`src/rtl/edge_pwm_pkg.sv`:
```
// Shared constants for the edge-aligned PWM block.
package edge_pwm_pkg;
    localparam int DUTY_WIDTH_DEFAULT = 8;
endpackage

```
`src/rtl/edge_pwm.sv`:
```
// Edge-aligned (sawtooth) PWM: free-running counter, period-boundary duty shadow,
// and a registered compare output that lags the counter by one clock.
module edge_pwm
    import edge_pwm_pkg::*;
#(
    parameter int DUTY_WIDTH = DUTY_WIDTH_DEFAULT
) (
    input  logic                  clk,
    input  logic                  rst,
    input  logic [DUTY_WIDTH-1:0] duty,
    output logic                  pwm_out
);

    localparam logic [DUTY_WIDTH-1:0] PERIOD_MAX = {DUTY_WIDTH{1'b1}};
    localparam logic [DUTY_WIDTH-1:0] CNT_STEP   = DUTY_WIDTH'(1);

    logic [DUTY_WIDTH-1:0] cnt_reg;
    logic [DUTY_WIDTH-1:0] duty_act_reg;
    logic                  pwm_reg;

    always_ff @(posedge clk) begin
        if (!rst) begin
            cnt_reg      <= '0;
            duty_act_reg <= '0;
            pwm_reg      <= 1'b0;
        end else begin
            cnt_reg <= cnt_reg + CNT_STEP;
            // Duty is only adopted at the wrap, so a mid-period write never reshapes the pulse.
            if (cnt_reg == PERIOD_MAX) begin
                duty_act_reg <= duty;
            end
            pwm_reg <= (cnt_reg < duty_act_reg);
        end
    end

    assign pwm_out = pwm_reg;

endmodule

```
`config.mk`:
```
export PLATFORM = ihp-sg13g2
export DESIGN_NAME = edge_pwm
export DESIGN_NICKNAME = d
export VERILOG_FILES = /design/src/rtl/edge_pwm_pkg.sv /design/src/rtl/edge_pwm.sv
export SDC_FILE = /design/constraint.sdc
export NUM_CORES = 1
export LEC_CHECK = 0
export BUFFER_PORTS_ARGS = -buffer_cell sg13g2_buf_2
export CAP_MARGIN = 5
export CORE_AREA = 25 25 88 91
export DETAILED_ROUTE_END_ITERATION = 8
export DIE_AREA = 0 0 113 116
export GPL_TIMING_DRIVEN = 0
export MAX_ROUTING_LAYER = Metal4
export PLACE_DENSITY = 0.58
export SLEW_MARGIN = 20
export SYNTH_ARGS = -nofsm -noshare
export SYNTH_HDL_FRONTEND = slang
export SYNTH_SLANG_ARGS = --single-unit
```
`constraint.sdc`:
```
create_clock -name clk -period 1.12 [get_ports clk]
set_input_delay 0.224 -clock clk [delete_from_list [all_inputs] [get_ports clk]]
set_output_delay 0.224 -clock clk [all_outputs]
set_load 0.03 [all_outputs]
```
* Yosys cells after proc, flatten, opt, wreduce, memory -nomap -nowiden
Cells that the tools add are included.
Storage, ports and cells: bits in registers 17, bits of input ports 10, logic and storage cells 6, output and inout port bits 1
Cells by class: $lt $le $gt $ge 1, equal/unequal tests 1, add/subtract/negate cells 1
Operators by type and width (number):
- $add A8 B1 Y8 const B | 1
- $eq A8 B8 Y1 const B | 1
- $lt A8 B8 Y1 | 1

* Depth between registers and ports, before layout
Gate-level depths: netlist of run 1.
word-level depth 1, gate-level depth with buffers 6, depth with buffers taken out 4

* Least setup slack after synthesis of run 1
OpenSTA, ideal clock, no wires.
path kind reg2reg, from register cnt_reg[1], to register duty_act_reg[5], buffers on the path 2, cell stages (with the launch flop) 7, arrival 0.827 ns, slack 0.172 ns, period minus slack after synthesis 0.948 ns, setup time 0.121 ns, data required time 0.999 ns, path through dfrbpq_1 > and4_2 > nand4_1 > buf_4 > buf_16 > nand3_1 > o21ai_1
On the way: cells in the longest elaborated chain, start to end 1
Ends and longest elaborated chain:
- start, declared | RTL line edge_pwm.sv:17 | logic [DUTY_WIDTH-1:0] cnt_reg;
- start signal, assigned | RTL line edge_pwm.sv:27 | cnt_reg <= cnt_reg + CNT_STEP;
- $eq A8 B8 Y1 | RTL line edge_pwm.sv:29 | if (cnt_reg == PERIOD_MAX) begin
- end signal, assigned | RTL line edge_pwm.sv:30 | duty_act_reg <= duty;
- end, declared | RTL line edge_pwm.sv:18 | logic [DUTY_WIDTH-1:0] duty_act_reg;
Every way passes these cells. A chain may end at the register's enable or synchronous reset.

* Worst setup path after layout of run 1
from register cnt_reg[3], to register duty_act_reg[6]
Same word-level chain as after synthesis.

==> results.sh, run 1 <==
export IMPL_root_buffer="buf_2"
export IMPL_layout_setup_ws_ns=0.0649
export IMPL_cp_end_kind="register"
export IMPL_antenna_cells=0
export IMPL_grt_pass1_wl_mm=4.33
export IMPL_routedWlPerCell_um=19.1
export IMPL_drv_fanout=0
export IMPL_worstHoldPathType="in2reg"
export IMPL_fp_row_count=17
export IMPL_arrival_ns=1.11
export IMPL_ant_nets=0
export IMPL_hpwl_mm=2.07
export IMPL_antenna_found_initial=0
export IMPL_power_share_combinational_pct=4.9
export IMPL_cpMaxStageDelayCell="dfrbpq_2"
export IMPL_ys_seq_area_share_pct=49.9
export IMPL_die_h_um=116
export IMPL_insertion_delay_ns=0.19
export IMPL_max_cap_violations=0
export IMPL_cts_tree="done"
export IMPL_synth_main_ff_cell="dfrbpq_1"
export IMPL_rsz0062_at_grt="false"
export IMPL_report_final_hold_viol_count=0
export IMPL_clkTransAtPathRegs_ns=0.06
export IMPL_ys_warn_count=1
export IMPL_required_ns=1.18
export IMPL_place_inst=128
export IMPL_p_leak_nw=128
export IMPL_yosysMostFrequentCell="dfrbpq_1"
export IMPL_fp_dieArea_um2=13100
export IMPL_drt_total_wl_mm=2.73
export IMPL_vias_per_cell=5.01
export IMPL_final_cells=143
export IMPL_crit_buf_inv=3
export IMPL_syn_to_final_growth_pct=21.2
export IMPL_slew_headroom_pct=93.4
export IMPL_synth_area_um2=1670
export IMPL_final_max_slew_viol_count=0
export IMPL_start_util_pct=41.6
export IMPL_design_core_area_um2=4010
export IMPL_worstPathMaxFanout=8
export IMPL_start_kind="register"
export IMPL_place_ws_ns=-0.139
export IMPL_vias=717
export IMPL_fin_skew_ns=0.00672
export IMPL_p_per_area_nw_per_um2=556
export IMPL_clk_path_buf_depth=2
export IMPL_power_frac_seq_pct=74.2
export IMPL_grt_pass1_vias=750
export IMPL_htreeDepth=2
export IMPL_postLayoutCoreUtil_pct=50.4
export IMPL_ctsHoldBuffers=0
export IMPL_grt_max_degree=9
export IMPL_fmax_mhz=948
export IMPL_worstMarginPinSlew_ns=0.166
export IMPL_cp_top_family="simple AND/OR/NAND/NOR gates"
export IMPL_place_congestion=0.595
export IMPL_switchingPower_w=0.000174
export IMPL_synth_seq_cells=17
export IMPL_sw_frac_of_total_pct=15.5
export IMPL_yosysUniqueCellTypes=22
export IMPL_cts_made_buffers=5
export IMPL_power_internal_w=0.000949
export IMPL_io_buffer_count=9
export IMPL_post_route_period_util_pct=94.2
export IMPL_finalSetupViolCount=0
export IMPL_cpPeakStageDelay_ns=0.21
export IMPL_io_pins=11
export IMPL_cp_cell_sequence="and4_2 > nand4_1 > buf_4 > buf_16 > buf_4 > o21ai_1"
export IMPL_yosysTopAreaCell="dfrbpq_1"
export IMPL_crit_type="reg2reg"
export IMPL_dr_pass1_iters=4
export IMPL_drt_drc_violations_left=0
export IMPL_crit_top_cell="buf_4"
export IMPL_p_clk_share_pct=21.0
export IMPL_synth_top_area_share_pct=49.9
export IMPL_gr_usage_all_layers_pct=4.29
export IMPL_drive_above_1_share_pct=16.1
export IMPL_synth_area_leaders="dfrbpq_1 (50%), nand3_1 (6.5%), and2_1 (5.4%)"
export IMPL_finalNetCount=152
export IMPL_layout_min_cycle_time_ns=1.06
export IMPL_num_tap_cells=0
export IMPL_peakVddDrop_v=0.00269
export IMPL_drt_iter0_markers=50
export IMPL_total_power_w=0.00112
export IMPL_status="finished, final reports clean"
export IMPL_syn_area_per_cell_um2=16.8
export IMPL_cts_sinks=17
export IMPL_grt_overflow_total=0
export IMPL_die_w_um=113
export IMPL_netlist_instances=99
export IMPL_netlist_top_cells_count="dfrbpq_1 (17), nand3_1 (12), nand2_1 (11)"
==> logic make-up after synthesis <==
kind of cell | count (synthesis) | share of synthesized area [%]
AOI/OAI and AO/OA | 14 | 8.60
xor gates and xnor gates | 7 | 6.09
buffers and inverters | 7 | 5.66
DFF | 17 | 49.9
other | 1 | 0.435
and+or+nand+nor | 53 | 29.3
==> layer usage <==
metal   track usage (%)  vias up  wire, µm
Metal3             4.98       15      1120
Metal4            0.141        0       118
Metal1                -      420         -
Metal2             7.56      282      1490
Metal5                -        -         0
==> power groups by stage <==
stage	Clock, W	Combinational, W	Sequential, W
6_report	0.000235	0.0000548	0.000833
5_1_grt	0.000279	0.0000633	0.000831
4_1_cts	0.000246	0.0000502	0.000833
3_5_place_dp	0	0.0000455	0.000848
3_3_place_gp	0	0.0000418	0.000847
2_1_floorplan	0	0.0000289	0.000845
==> final cells by class <==
class	count	area, µm²
Buffer	5	83.5
Tie cell	17	123
Clock buffer	5	45.4
Clock inverter	3	16.3
Fill cell	256	1990
Inverter	2	10.9
Sequential cell	17	840
Timing Repair Buffer	20	169
Multi-Input combinational cell	74	733
==> stage by stage <==
step | TNS [ns] | instance area, µm² | hold WS (ns)
CTS | 0 | 1990 | 0.185
global route | 0 | 2020 | 0.175
floorplan | 0 | 1780 | 0.264
global placement | 0 | 1870 | 0.284
finish | 0 | 2020 | 0.196
detailed placement | -0.820 | 1890 | 0.282
==> placed cells by master, fill, tap and decap left out, types with 4 or more instances in the layout <==
cell and count:
nand2_1 11, nand3_1 12, dfrbpq_1 13, and2_1 10, nand2b_1 8, dfrbpq_2 4
xnor2_1 5, o21ai_1 10, tiehi 17, buf_1 12, buf_2 15, inv_1 5
nor2b_1 5
==> tightest hold or removal path, cell delays in order <==
cell and delay (ns):
buf_2 0.06, nand2_1 0.03, o21ai_1 0.04
==> repair_timing <==
item                       CTS  global route
setup endpoints to repair    7             7
setup buffers                3             4
gates resized for setup      5             1
gates cloned                 0             0
pin swaps                    1             2
==> final timing paths <==
kind | from | to | slack, ns | cells past startpoint
setup / recovery | cnt_reg[3]$_SDFF_PN0_ | duty_act_reg[6]$_SDFFE_PN0P_ | 0.06 | 6
hold / removal | duty[7] | duty_act_reg[7]$_SDFFE_PN0P_ | 0.20 | 3
hold reg to reg | duty_act_reg[0]$_SDFFE_PN0P_ | duty_act_reg[0]$_SDFFE_PN0P_ | 0.30 | 2
setup reg to reg | cnt_reg[3]$_SDFF_PN0_ | duty_act_reg[6]$_SDFFE_PN0P_ | 0.06 | 6
(Power assumes the default switching activity.)
==> run 2, diff against run 1 <==
==> constraint.sdc (replaced) <==
create_clock -name clk -period 1.28 [get_ports clk]
set_input_delay 0.256 -clock clk [delete_from_list [all_inputs] [get_ports clk]]
set_output_delay 0.256 -clock clk [all_outputs]
set_load 0.05 [all_outputs]
==> run 2 against run 1 <==
Critical path depth unchanged. Final area shrank 2.9%. Worst setup slack gained 0.016 ns. Cell count decreased by 4.9%. Maximum frequency shrank 12%. Flip-flop and latch count unchanged. Register-to-register slack better by 0.02 ns. Clock skew is 0.00066 ns higher. Combinational power decreased by 26%. Non-clock buffer count shrank 7. Via count shrank 2.6%. Critical endpoint unchanged. Highest routed layer unchanged.
==> results.sh, run 2 (synthesized netlist as in run 1, its figures left out) <==
export IMPL_cpMaxStageDelayCell="and4_2"
export IMPL_grt_max_degree=9
export IMPL_vias=698
export IMPL_gr_usage_all_layers_pct=4.20
export IMPL_crit_buf_inv=3
export IMPL_finalNetCount=145
export IMPL_drt_drc_violations_left=0
export IMPL_cpPeakStageDelay_ns=0.25
export IMPL_drive_above_1_share_pct=16.2
export IMPL_insertion_delay_ns=0.19
export IMPL_max_cap_violations=0
export IMPL_clk_path_buf_depth=2
export IMPL_required_ns=1.33
export IMPL_cp_cell_sequence="and4_2 > nand4_1 > buf_4 > buf_16 > buf_2 > o21ai_1"
export IMPL_hpwl_mm=2.07
export IMPL_cts_made_buffers=5
export IMPL_design_area_um2=1960
export IMPL_reg2reg_from="cnt_reg[3]$_SDFF_PN0_"
export IMPL_worstHoldStart="duty[7]"
export IMPL_postLayoutCoreUtil_pct=49.0
export IMPL_crit_path_start="cnt_reg[3]$_SDFF_PN0_"
export IMPL_vias_per_cell=5.13
export IMPL_worstMarginPinSlew_ns=0.166
export IMPL_htreeDepth=2
export IMPL_grt_overflow_total=0
export IMPL_layout_min_cycle_time_ns=1.20
export IMPL_drt_iter0_markers=39
export IMPL_start_kind="register"
export IMPL_antenna_cells=0
export IMPL_place_congestion=0.595
export IMPL_p_leak_nw=132
export IMPL_die_w_um=113
export IMPL_peakVddDrop_v=0.00256
export IMPL_syn_to_final_growth_pct=17.7
export IMPL_status="finished, final reports clean"
export IMPL_ant_nets=0
export IMPL_grt_pass1_vias=737
export IMPL_place_area_um2=1890
export IMPL_post_route_period_util_pct=93.7
export IMPL_die_h_um=116
export IMPL_num_tap_cells=0
export IMPL_layout_common_cells="tiehi (17), buf_2 (16), dfrbpq_1 (14)"
export IMPL_dr_pass1_iters=4
export IMPL_finalSetupViolCount=0
export IMPL_fmax_mhz=834
export IMPL_design_core_area_um2=4010
export IMPL_routedWlPerCell_um=19.6
export IMPL_cp_top_family="simple AND/OR/NAND/NOR gates"
export IMPL_start_util_pct=41.6
export IMPL_drt_total_wl_mm=2.66
export IMPL_antenna_found_initial=0
export IMPL_crit_type="reg2reg"
export IMPL_total_power_w=0.000979
export IMPL_io_buffer_count=9
export IMPL_grt_pass1_wl_mm=4.24
export IMPL_clkTransAtPathRegs_ns=0.06
export IMPL_p_per_area_nw_per_um2=499
export IMPL_worstPathMaxFanout=8
export IMPL_cts_tree="done"
export IMPL_fp_row_count=17
export IMPL_timing_hold_ws_ns=0.228
export IMPL_fin_skew_ns=0.00738
export IMPL_rsz0062_at_grt="false"
export IMPL_root_buffer="buf_2"
export IMPL_report_final_hold_viol_count=0
export IMPL_cts_sinks=17
export IMPL_slew_headroom_pct=93.4
export IMPL_arrival_ns=1.25
export IMPL_ctsHoldBuffers=0
export IMPL_setup_tns_final_ns=0
export IMPL_fp_dieArea_um2=13100
export IMPL_cp_end_kind="register"
export IMPL_final_max_slew_viol_count=0
export IMPL_io_pins=11
export IMPL_final_common_cell="tiehi"
export IMPL_drv_fanout=0
export IMPL_worstHoldPathType="in2reg"
## run 2: where the power goes
part           total [W]  internal (W)  switching (W)
combinational  0.0000406     0.0000183      0.0000222
sequential      0.000732      0.000725     0.00000685
clock           0.000207     0.0000846       0.000122
## run 2: per-layer routing
metal	vias to the layer above	part of all wire (%)	global-route usage (%)	wire length, µm
Metal5	-	0	-	0
Metal4	0	3.9	0.141	104
Metal3	23	42	4.96	1110
Metal2	270	54	7.31	1450
Metal1	405	-	-	-
## run 2: area by class of cell
cell class              instances  area [µm²]
plain buffers                   5        83.5
repair buffers                 13         112
flip-flops and latches         17         838
multi-input cells              74         733
inverters                       2        10.9
clock inverters                 3        16.3
clock buffers                   5        45.4
fillers                       251        2050
tie cells                      17         123
## run 2: worst paths after layout
kind	depth (start not counted)	slack, ns	endpoint
worst min-delay path	3	0.23	duty_act_reg[7]$_SDFFE_PN0P_
worst max register to register	6	0.08	duty_act_reg[6]$_SDFFE_PN0P_
worst max-delay path	6	0.08	duty_act_reg[6]$_SDFFE_PN0P_
worst min register to register	1	0.29	cnt_reg[0]$_SDFF_PN0_
## run 2: through the flow
step,setup slack (ns),instances
after floorplan,0.332,115
after global placement,0.217,124
after detailed placement,0.0212,128
after CTS,0.000327,136
after global routing,0.0124,136
final,0.0808,136
## run 2: what timing repair did
action,CTS,global route
setup buffers,0,0
setup endpoints to repair,0,7
gates resized for setup,0,4
## run 2: tightest hold or removal path: stages
cell and delay (ns):
buf_2 0.06, nand2_1 0.03, o21ai_1 0.04
